==> config.mk <==
export PLATFORM = asap7
export DESIGN_NAME = sync_fifo_fwft
export DESIGN_NICKNAME = d
export VERILOG_FILES = /design/src/rtl/sync_fifo_pkg.sv /design/src/rtl/sync_fifo_ram.sv /design/src/rtl/sync_fifo_fwft.sv
export SDC_FILE = /design/constraint.sdc
export NUM_CORES = 1
export LEC_CHECK = 0
export ABC_AREA = 1
export BUFFER_PORTS_ARGS = -buffer_cell BUFx2_ASAP7_75t_R
export CAP_MARGIN = 40
export CORE_ASPECT_RATIO = 0.75
export CORE_UTILIZATION = 45
export CORNER = TC
export DETAILED_ROUTE_END_ITERATION = 7
export SYNTH_ARGS = -nofsm -noshare
export SYNTH_HDL_FRONTEND = slang
export SYNTH_SLANG_ARGS = --single-unit
==> constraint.sdc <==
# times in ps, capacitances in fF
create_clock -name clk -period 770 [get_ports clk]
set_input_delay 192.5 -clock clk [delete_from_list [all_inputs] [get_ports clk]]
set_output_delay 192.5 -clock clk [all_outputs]
set_load 2 [all_outputs]
==> src/rtl/sync_fifo_pkg.sv <==
// Purpose: shared helpers for sync_fifo_fwft (level width, threshold sanity check).
// Latency: n/a, elaboration-time functions only.
// Backpressure: n/a.
package sync_fifo_pkg;

    function automatic int clog2_ceil(input int value);
        int r;
        r = 0;
        for (int i = 0; i < 31; i++) begin
            if ((1 << i) < value) r = i + 1;
        end
        return r;
    endfunction

    // Level must represent 0..DEPTH inclusive, hence DEPTH+1 states.
    function automatic int level_width(input int aw);
        return clog2_ceil((1 << aw) + 1);
    endfunction

    function automatic bit thresh_ok(input int ae, input int af, input int depth);
        return (ae >= 0) && (ae < af) && (af <= depth);
    endfunction

endpackage

==> src/rtl/sync_fifo_ram.sv <==
// Purpose: simple dual-port RAM, DW x DEPTH, one write and one registered read port.
// Latency: read data valid one clock after re.
// Backpressure: none; caller guarantees address safety.
module sync_fifo_ram #(
    parameter int DW = 8,
    parameter int AW = 4
) (
    input  logic          clk,
    input  logic          we,
    input  logic [AW-1:0] waddr,
    input  logic [DW-1:0] wdata,
    input  logic          re,
    input  logic [AW-1:0] raddr,
    output logic [DW-1:0] rdata
);

    logic [DW-1:0] mem [1 << AW];

    always_ff @(posedge clk) begin
        if (we) mem[waddr] <= wdata;
        if (re) rdata <= mem[raddr];
    end

endmodule

==> src/rtl/sync_fifo_fwft.sv <==
// Purpose: single-clock FWFT FIFO with level and almost flags; SYNC_FIFO_ERR_EN adds sticky overflow/underflow.
// Latency: write into empty FIFO shows on rdata two clocks later; pops sustain one word per clock.
// Backpressure: writes dropped while wfull, pops ignored while !rvalid.
module sync_fifo_fwft
    import sync_fifo_pkg::*;
#(
    parameter  int DW        = 8,
    parameter  int AW        = 4,
    parameter  int AF_THRESH = (1 << AW) - 2,
    parameter  int AE_THRESH = 2,
    localparam int LW        = level_width(AW)
) (
    input  logic          clk,
    input  logic          rst,
    input  logic          wen,
    input  logic [DW-1:0] wdata,
    output logic          wfull,
    output logic          walmost_full,
    input  logic          ren,
    output logic [DW-1:0] rdata,
    output logic          rvalid,
    output logic          rempty,
    output logic          ralmost_empty,
    output logic [LW-1:0] level
`ifdef SYNC_FIFO_ERR_EN
    ,
    input  logic          err_clr,
    output logic          overflow,
    output logic          underflow
`endif
);

    localparam int DEPTH = 1 << AW;
    localparam logic [LW-1:0] DEPTH_L = LW'(DEPTH);
    localparam logic [LW-1:0] AF_L    = LW'(AF_THRESH);
    localparam logic [LW-1:0] AE_L    = LW'(AE_THRESH);
    localparam logic [AW:0]   PTR_ONE = {{AW{1'b0}}, 1'b1};

    if (!thresh_ok(AE_THRESH, AF_THRESH, DEPTH)) begin : g_bad_thresh
        $error("sync_fifo_fwft: thresholds must satisfy AE_THRESH < AF_THRESH <= DEPTH");
    end
    if (DW < 1 || AW < 1 || LW != AW + 1) begin : g_bad_size
        $error("sync_fifo_fwft: DW and AW must be at least 1");
    end

    logic [AW:0]   wptr;
    logic [AW:0]   rptr;
    logic [AW:0]   ram_cnt;
    logic          mid_vld;
    logic [DW-1:0] ram_q;
    logic          wr_acc;
    logic          pop;
    logic          out_load;
    logic          mid_free;
    logic          rd_issue;

    // Pipeline: RAM array -> RAM read register (mid) -> output register (rdata).
    assign wr_acc   = wen && !wfull;
    assign pop      = ren && rvalid;
    assign out_load = mid_vld && (!rvalid || pop);
    assign mid_free = !mid_vld || out_load;
    assign ram_cnt  = wptr - rptr;
    assign rd_issue = (ram_cnt != '0) && mid_free;

    sync_fifo_ram #(
        .DW (DW),
        .AW (AW)
    ) u_ram (
        .clk   (clk),
        .we    (wr_acc),
        .waddr (wptr[AW-1:0]),
        .wdata (wdata),
        .re    (rd_issue),
        .raddr (rptr[AW-1:0]),
        .rdata (ram_q)
    );

    always_ff @(posedge clk or posedge rst) begin
        if (rst) begin
            wptr    <= '0;
            rptr    <= '0;
            mid_vld <= 1'b0;
            rvalid  <= 1'b0;
            rdata   <= '0;
            level   <= '0;
        end else begin
            if (wr_acc)   wptr <= wptr + PTR_ONE;
            if (rd_issue) rptr <= rptr + PTR_ONE;

            if (rd_issue)      mid_vld <= 1'b1;
            else if (out_load) mid_vld <= 1'b0;

            if (out_load) begin
                rvalid <= 1'b1;
                rdata  <= ram_q;
            end else if (pop) begin
                rvalid <= 1'b0;
            end

            level <= level + LW'(wr_acc) - LW'(pop);
        end
    end

    assign wfull         = (level == DEPTH_L);
    assign walmost_full  = (level >= AF_L);
    assign ralmost_empty = (level <= AE_L);
    assign rempty        = !rvalid;

`ifdef SYNC_FIFO_ERR_EN
    always_ff @(posedge clk or posedge rst) begin
        if (rst) begin
            overflow  <= 1'b0;
            underflow <= 1'b0;
        end else begin
            if (wen && wfull)  overflow <= 1'b1;
            else if (err_clr)  overflow <= 1'b0;

            if (ren && !rvalid) underflow <= 1'b1;
            else if (err_clr)   underflow <= 1'b0;
        end
    end
`endif

endmodule

==> flow_summary.ini, run 1 <==
[status]
outcome = finished, final reports clean

[die]
floorplan_die_area_sq_um = 373
die_h_um = 17.0
fp.dieW_um = 22.0
core_sq_um = 296
ios = 30
initial_utilization = 0.454
placementRows = 55

[power_and_ir_drop]
p_int_w = 0.000937
share_seq_of_total_power = 0.345
p_sw_frac = 0.430
pwr_density_cell_mw_per_mm2 = 11600
ir_worst_vdd_mv = 3.54
p_comb_frac = 0.518
p_leak_nw = 98.5
p_clk_frac = 0.137
total_switching_power_w = 0.000706

[synth]
synth_top_cells_by_area = DFFHQNx1 (30%), NOR2x1 (18%), AOI21x1 (15%), DFFASRHQNx1 (7.0%), OAI21x1 (5.2%)
synth_sequential_area_ratio = 0.366
synth_cell_type_count = 31
post-synth-top-area-fraction = 0.295
synth.cell_area_sq_um = 134
synthCells = 1091
yosys_warnings = 1
yosys.area.top_type = DFFHQNx1
postSynthRegisterBits = 161
synth_area_per_cell_sq_um = 0.123

[setup_path]
timing.critical_path.max_delay_family = flip-flops
crit_path_max_incr_delay_ps = 82
cp.depth = 3
timing.critical_path.from_type = flop
reg2reg_to = level[4]
reg2reg_slack_ps = 341
critical_path.endpoint_type = output port
regToRegStartpoint = level[1]
critical_path.n_buffers_inverters = 1
criticalPathCategory = flop to output port
crit_path_max_fanout = 5
cp_cell_sequence = AND2x4 -> AND3x1 -> BUFx2
timing.reg2reg.worst_path_depth = 9
critical_path_required_ps = 578
crit_path_top_delay_cell = DFFASRHQNx1
arrival_ps = 267

[clock_network]
numClockSinks = 161
worst_setup_hold_path_clk_slew_ps = 17
cts_htree_levels = 4
root_buffer = BUFx4
holdBufCountCts = 0
cts.repair_timing.setup_buffer_count = 0
worstSkewPairLatency_ps = 87
cts_resized = 0
tritoncts.num_buffers = 17
ctsLongestPathBuffers = 2
cts_tree = built

[finish]
fin_util = 0.478
area_of_all_placed_cells_without_fillers_sq_um = 141
layout_commonest_cell = NOR2x1
synthToLayoutAreaGrowth_pct = 5.18
layout_common_cells = NOR2x1 (269), AOI21x1 (172), INVx1 (154)
finish.net_count = 1114
antenna_cells = 0
nFillCells = 1539
layout_cell_share_with_drive_strength_beyond_1 = 0.146

[sta]
setup_total_negative_slack_ps = 0
report.final.slew_viol_count = 0
timing.hold.ws_ps = 58.9
hold_violations = 0
finalSetupViolCount = 0
rsz0062_at_grt = no
max_freq_ghz = 2.18
worst_slew_pin_slew_ps = 247
fin_crit_ps = 460
max-slew-margin-rel = 0.230
post-route-period-util = 0.597
fin_worst_skew_ps = 5.85

[route]
route.layer.m2.wl_um = 1400
number_of_vias_in_the_routed_layout = 8488
first_pass_iters = 4
detail_route.vias_per_cell = 6.93
dr_wl_m3_um = 1160
drc = 0
detail_route.iter0.violations = 140
avgRoutedWirePerCell_um = 2.27
route.final.wire_length_um = 2780
highest_metal_layer_with_signal_wires = M5
route.antenna.remaining_nets = 0
routed-wl-m4_um = 189

[flow_run]
maxCapViolCount = 0

[placement]
estimated_wirelength_of_the_detail_placed_design_um = 1820
place_area_sq_um = 136
numPortBuffers = 29
gp_congestion = 0.549

[global_routing]
grt_pass1_wl_um = 4220
grt_pass1_vias = 7402
grt_max_degree = 47
grt_use_total = 0.0937
grt-ovfl-total = 0

[min_path]
min_delay_worst_endpoint = rvalid
worstHoldPathType = flop to flop
timing.hold.worst.start = mid_vld
hold-path-cell-count = 1
==> per-stage QoR <==
stage	std cells	power, W	worst slack, ps
floorplan	1115	0.00133	300
global placement	1192	0.00143	259
detailed placement	1192	0.00143	256
CTS	1224	0.00165	310
global route	1224	0.00171	301
finish	1224	0.00164	310
==> worst register-to-register path: cells and delay by family (launching register included) <==
| kind | cells | stage delay, ps |
|---|---|---|
| simple gates | 5 | 210 |
| flops | 1 | 82 |
| compound gates | 2 | 60 |
| xor+xnor | 1 | 33 |
| fa+ha+maj | 1 | 30 |
==> layer usage <==
layer,GRT usage,up-vias
M1,-,3382
M6,0,0
M7,0,-
M5,0.0123,0
M4,0.0241,42
M2,0.268,4731
M3,0.157,333
==> kinds of logic after synthesis <==
group | after synthesis | share of synthesized area
compound gates | 314 | 0.259
xor+xnor | 15 | 0.0179
fa+ha+maj | 2 | 0.00249
buf+inv | 231 | 0.0944
flops | 161 | 0.366
other cells | 1 | 0.000325
simple gates | 367 | 0.260
==> final cells by class <==
cell class	instances	area, sq um	share of cell area
flip-flops and latches	161	49.1	0.347
well taps	110	3.21	0.0227
clock buffers	31	5.16	0.0365
repair buffers	42	3.31	0.0234
clock inverters	1	0.0729	0.000516
inverters	156	6.85	0.0485
tie cells	25	1.09	0.00773
multi-input cells	698	72.6	0.513
==> cell usage after synthesis (all sizes together) <==
cell	count
NAND2	38
AO21	51
OA21	26
NOR2	271
XNOR2	5
AO22	1
AND3	2
NAND3	17
BUF	75
DFFASRHQN	25
FA	1
MAJ	1
OAI21	60
DFFHQN	136
AOI22	1
XOR2	10
TIEHI	1
AOI21	172
OR3	8
INV	156
OAI22	2
AND2	31
OA211	1
==> registers in the layout, summed over array words and instances (netlist names) <==
| name | flops |
|---|---|
| level | 5 |
| mid_vld | 1 |
| rdata | 8 |
| rptr | 5 |
| rvalid | 1 |
| u_ram.mem | 128 |
| u_ram.rdata | 8 |
| wptr | 5 |
==> worst max path at each step <==
stage                         from        to  slack, ps
after global routing      level[1]     wfull        301
after floorplan                wen  level[4]        300
after detailed placement       wen  level[4]        256
after global placement         wen  level[4]        259
after CTS                 level[1]     wfull        310
final                     level[1]     wfull        310
==> power groups by stage <==
stage	clock (W)	sequential (W)	combinational, W
finish	0.000225	0.000567	0.000851
global route	0.000235	0.000575	0.000898
floorplan	0	0.000557	0.000778
detailed placement	0	0.000577	0.000853
global placement	0	0.000576	0.000850
CTS	0.000227	0.000568	0.000856
No activity file was read; power rests on OpenSTA's default activity.
==> inputs of run 2 (changes only) <==
- PLACE_DENSITY: unset -> 0.65
- clock period: 770 -> 380 ps (I/O delays scaled with it)
==> run 2 against run 1 <==
  * Clock skew decreased by 0.32 ps
  * Critical path depth is 6 higher
  * Clock-buffer cell count is 4 lower
  * Global-route usage decreased by 0.36 points
  * Register-to-register slack lost 310 ps
  * Critical path type is now flop to flop
==> flow_summary.ini, run 2 (synthesis results as in run 1) <==
[route]
routed-wl-m4_um = 243
first_pass_iters = 4
number_of_vias_in_the_routed_layout = 8622
drc = 0
avgRoutedWirePerCell_um = 2.14
dr_wl_m3_um = 1200
route.antenna.remaining_nets = 0
route.layer.m2.wl_um = 1180
detail_route.vias_per_cell = 6.94
detail_route.iter0.violations = 109
route.final.wire_length_um = 2660

[setup_path]
critical_path_required_ps = 451
criticalPathCategory = flop to flop
arrival_ps = 422
regToRegStartpoint = level[3]
reg2reg_to = level[4]
reg2reg_slack_ps = 30
crit_path_max_fanout = 4
timing.critical_path.from_type = flop
timing.reg2reg.worst_path_depth = 9
critical_path.endpoint_type = flop

[finish]
largest-register = u_ram.mem
antenna_cells = 0
largest_registers = u_ram.mem x128, rdata x8, u_ram.rdata x8
largest_reg_flops = 128
area_of_the_multi_input_gates_sq_um = 72.6
synthToLayoutAreaGrowth_pct = 7.81
layout_commonest_cell = NOR2x1
layout_cell_share_with_drive_strength_beyond_1 = 0.162
fin_util = 0.490
register_area_sq_um = 49.1
nFillCells = 1500
finish.net_count = 1133
layout_common_cells = NOR2x1 (269), AOI21x1 (172), INVx1 (154)

[sta]
post-route-period-util = 0.922
fin_crit_ps = 350
worst_slack_ps = 29.7
max-slew-margin-rel = 0.305
fin_worst_skew_ps = 5.53
rsz0062_at_grt = no
max_freq_ghz = 2.86
report.final.slew_viol_count = 0
finalSetupViolCount = 0
hold_violations = 0
worst_slew_pin_slew_ps = 222

[die]
core_sq_um = 296
fp.dieW_um = 22.0
initial_utilization = 0.454
floorplan_die_area_sq_um = 373
ios = 30
die_h_um = 17.0
placementRows = 55

[min_path]
timing.hold.worst.start = ren
min_delay_worst_endpoint = rvalid
worstHoldPathType = input pin to flop
hold-path-cell-count = 2

[placement]
estimated_wirelength_of_the_detail_placed_design_um = 1800
gp_congestion = 0.558
place_worst_setup_slack_ps = 14.6
numPortBuffers = 29

[status]
outcome = finished, final reports clean

[clock_network]
ctsLongestPathBuffers = 2
worst_setup_hold_path_clk_slew_ps = 18
cts.repair_timing.setup_buffer_count = 0
tritoncts.num_buffers = 17
numClockSinks = 161
cts_htree_levels = 4
cts_resized = 0
root_buffer = BUFx4
cts_tree = built
holdBufCountCts = 0
worstSkewPairLatency_ps = 87

[power_and_ir_drop]
pwr_density_cell_mw_per_mm2 = 23900
p_leak_nw = 104
ir_worst_vdd_mv = 7.29

[global_routing]
grt_use_total = 0.0901
grt-ovfl-total = 0
grt_pass1_vias = 7717
grt_pass1_wl_um = 4160
grt_max_degree = 77

[flow_run]
maxCapViolCount = 0
==> run 2: changes by cell type in the layout (fill, tap and decap cells not counted), moves of 2 or more <==
| cell | previous run | this run |
|---|---|---|
| BUFx10 | 19 | 17 |
| BUFx2 | 31 | 29 |
| BUFx24 | 0 | 5 |
| BUFx3 | 12 | 25 |
| BUFx4f | 8 | 3 |
| BUFx6f | 1 | 7 |
| INVx5 | 0 | 4 |
==> run 2: metal layers <==
metal	up-vias	global-route usage	part of all wire
M1	3420	-	-
M2	4742	0.239	0.44
M3	417	0.166	0.45
M4	43	0.0243	0.091
M5	0	0.0110	0.012
M6	0	0	0
M7	-	0	0
==> run 2: layout make-up <==
class,instances,area share
clock buffer,27,0.0429
clock inverter,5,0.00332
inverter,156,0.0473
multi-input combinational,698,0.501
sequential,161,0.339
tap,110,0.0221
tie,25,0.00755
timing repair buffer,61,0.0367
==> run 2: report_power, final <==
| part | switching, W | total (W) | internal (W) |
|---|---|---|---|
| sequential | 0.000137 | 0.00113 | 0.000990 |
| clock | 0.000208 | 0.000560 | 0.000352 |
| combinational | 0.00110 | 0.00178 | 0.000677 |
| total | 0.00145 | 0.00347 | 0.00202 |
==> run 2: through the flow <==
step	TNS, ps	cell area, sq um	power, W	std cells	hold slack [ps]
3_3_place_gp	0	138	0.00292	1211	59.5
2_1_floorplan	-6.21	136	0.00271	1115	56.2
4_1_cts	0	145	0.00348	1243	18.6
6_report	0	145	0.00347	1243	19.7
5_1_grt	0	145	0.00360	1243	14.9
3_5_place_dp	0	138	0.00293	1211	60.4
==> run 2: worst max-delay path, stage by stage, from the launching register on <==
cell         delay, ps
DFFASRHQNx1         70
AND2x2              28
AND3x1              37
NOR2x2              21
NAND2x2             16
AO21x1              25
FAx1                30
OR3x1               44
AO22x1              31
XOR2x2              33
==> run 2: worst max path at each step <==
stage | start | end | cells after the start
floorplan | level[0] | level[4] | 11
global placement | ren | level[4] | 10
detailed placement | ren | level[4] | 10
CTS | level[3] | level[4] | 9
global route | level[3] | level[4] | 9
finish | level[3] | level[4] | 9
==> inputs of run 3 (changes only) <==
- PLACE_DENSITY: 0.65 -> unset
- clock period: 380 -> 330 ps (I/O delays scaled with it)
==> run 3 against run 2 <==
  * First-iteration DRC count increased by 28%
  * Die area unchanged
  * Critical path depth down 4
  * Clock skew rose by 0.087 ps
  * Utilization grew 0.52 points
  * Setup slack got worse by 25 ps
  * Design area rose by 1.1%
  * Cell count up 1.8%
  * Sequential share of layout area shrank 0.35 points
  * Clock power is 4.1% lower
  * Total power increased by 14%
==> flow_summary.ini, run 3 (synthesis results as in run 1) <==
[clock_network]
cts_tree = built
cts_htree_levels = 4
ctsLongestPathBuffers = 2
numClockSinks = 161
worstSkewPairLatency_ps = 88
worst_setup_hold_path_clk_slew_ps = 17
holdBufCountCts = 0
tritoncts.num_buffers = 17
root_buffer = BUFx4

[sta]
hold_violations = 0
fin_crit_ps = 325
worst_slew_pin_slew_ps = 137
timing.hold.ws_ps = 19.4
max-slew-margin-rel = 0.571
worst_slack_ps = 5.04
max_freq_ghz = 3.08
fin_worst_skew_ps = 5.62
finalSetupViolCount = 0
post-route-period-util = 0.985
report.final.slew_viol_count = 0
rsz0062_at_grt = yes

[setup_path]
crit_path_max_fanout = 3
critical_path.endpoint_type = output port
cp_cell_sequence = BUFx3 -> NOR2x2 -> NAND2x1 -> NAND2x1 -> BUFx3
criticalPathCategory = flop to output port
timing.reg2reg.worst_path_depth = 9
crit_path_max_incr_delay_ps = 65
crit_path_top_delay_cell = DFFASRHQNx1
critical_path_required_ps = 248
arrival_ps = 242
timing.critical_path.from_type = flop

[route]
routed-wl-m4_um = 268
dr_wl_m3_um = 1270
route.antenna.remaining_nets = 0
detail_route.iter0.violations = 140
route.layer.m2.wl_um = 1310
first_pass_iters = 3
route.final.wire_length_um = 2890
number_of_vias_in_the_routed_layout = 8854
detail_route.vias_per_cell = 7.00
drc = 0
avgRoutedWirePerCell_um = 2.29

[global_routing]
grt_pass1_vias = 7708
grt_pass1_wl_um = 4390
grt_max_degree = 35
grt-ovfl-total = 0
grt_use_total = 0.0978

[power_and_ir_drop]
p_clk_frac = 0.135
ir_worst_vdd_mv = 6.96
pwr_density_cell_mw_per_mm2 = 27100
power.total_w = 0.00397
p_int_w = 0.00228
share_seq_of_total_power = 0.327
p_leak_nw = 106
p_comb_frac = 0.538
p_sw_frac = 0.427
total_switching_power_w = 0.00170

[die]
initial_utilization = 0.454
die_h_um = 17.0
floorplan_die_area_sq_um = 373
placementRows = 55
fp.dieW_um = 22.0
ios = 30
core_sq_um = 296

[status]
outcome = finished, final reports clean

[placement]
estimated_wirelength_of_the_detail_placed_design_um = 2000
placedCellCount = 1230
place_worst_setup_slack_ps = -14.5
gp_congestion = 0.565
numPortBuffers = 29

[finish]
layout_common_cells = NOR2x1 (268), AOI21x1 (172), INVx1 (153)
final-instance-count-excl-fill = 1265
synthToLayoutAreaGrowth_pct = 8.95
largest-register = u_ram.mem
finish.net_count = 1155
layout_commonest_cell = NOR2x1
antenna_cells = 0
largest_registers = u_ram.mem x128, rdata x8, u_ram.rdata x8
largest_reg_flops = 128
nFillCells = 1620
layout_cell_share_with_drive_strength_beyond_1 = 0.182

[min_path]
hold-path-cell-count = 3
worstHoldPathType = input pin to flop

[flow_run]
maxCapViolCount = 0
## run 3: path summary, 6_finish.rpt
check	endpoint	slack, ps	startpoint
max reg2reg	level[4]	10	level[0]
min in group asynchronous	rdata[3]	23	rst
min reg2reg	rvalid	58	mid_vld
min	rvalid	19	ren
max in group asynchronous	level[0]	275	rst
max	walmost_full	5	level[1]
## run 3: cell type report
class                   instances  area (sq um)  share of cell area
inverters                     156          6.87              0.0469
flip-flops and latches        161          49.1               0.335
repair buffers                 83          7.68              0.0525
tie cells                      25          1.09             0.00747
clock buffers                  26          4.93              0.0336
multi-input cells             698          73.1               0.499
well taps                     110          3.21              0.0219
clock inverters                 6         0.481             0.00329
## run 3: through the flow
stage | cell area [sq um] | util | TNS (ps)
finish | 146 | 0.495 | 0
global route | 146 | 0.495 | -6.03
CTS | 146 | 0.493 | -0.437
detailed placement | 140 | 0.474 | -23.0
global placement | 140 | 0.474 | -15.6
floorplan | 136 | - | -137
## run 3: timing repair
item,4_1_cts,5_1_grt
pin swaps,1,2
resized for setup,4,4
setup endpoints to repair,6,20
hold endpoints to repair,0,0
setup buffers,2,1
## run 3: critical path, delay by kind of cell, from the launching register on
family | cells | cell delay (ps)
buf+inv | 2 | 49
flops | 1 | 65
simple gates | 3 | 41
## run 3: power groups by stage
stage	Sequential [W]	Combinational (W)	Clock [W]
3_3_place_gp	0.00132	0.00211	0
6_report	0.00130	0.00214	0.000537
5_1_grt	0.00131	0.00225	0.000558
4_1_cts	0.00130	0.00213	0.000542
2_1_floorplan	0.00130	0.00182	0
3_5_place_dp	0.00132	0.00212	0
## run 3: metal layers
layer / GRT usage / vias up / part of all wire
M1: - / 3463 / -
M2: 0.256 / 4937 / 0.45
M3: 0.173 / 401 / 0.44
M4: 0.0297 / 53 / 0.093
M5: 0.0220 / 0 / 0.017
M6: 0 / 0 / 0
M7: 0 / - / 0
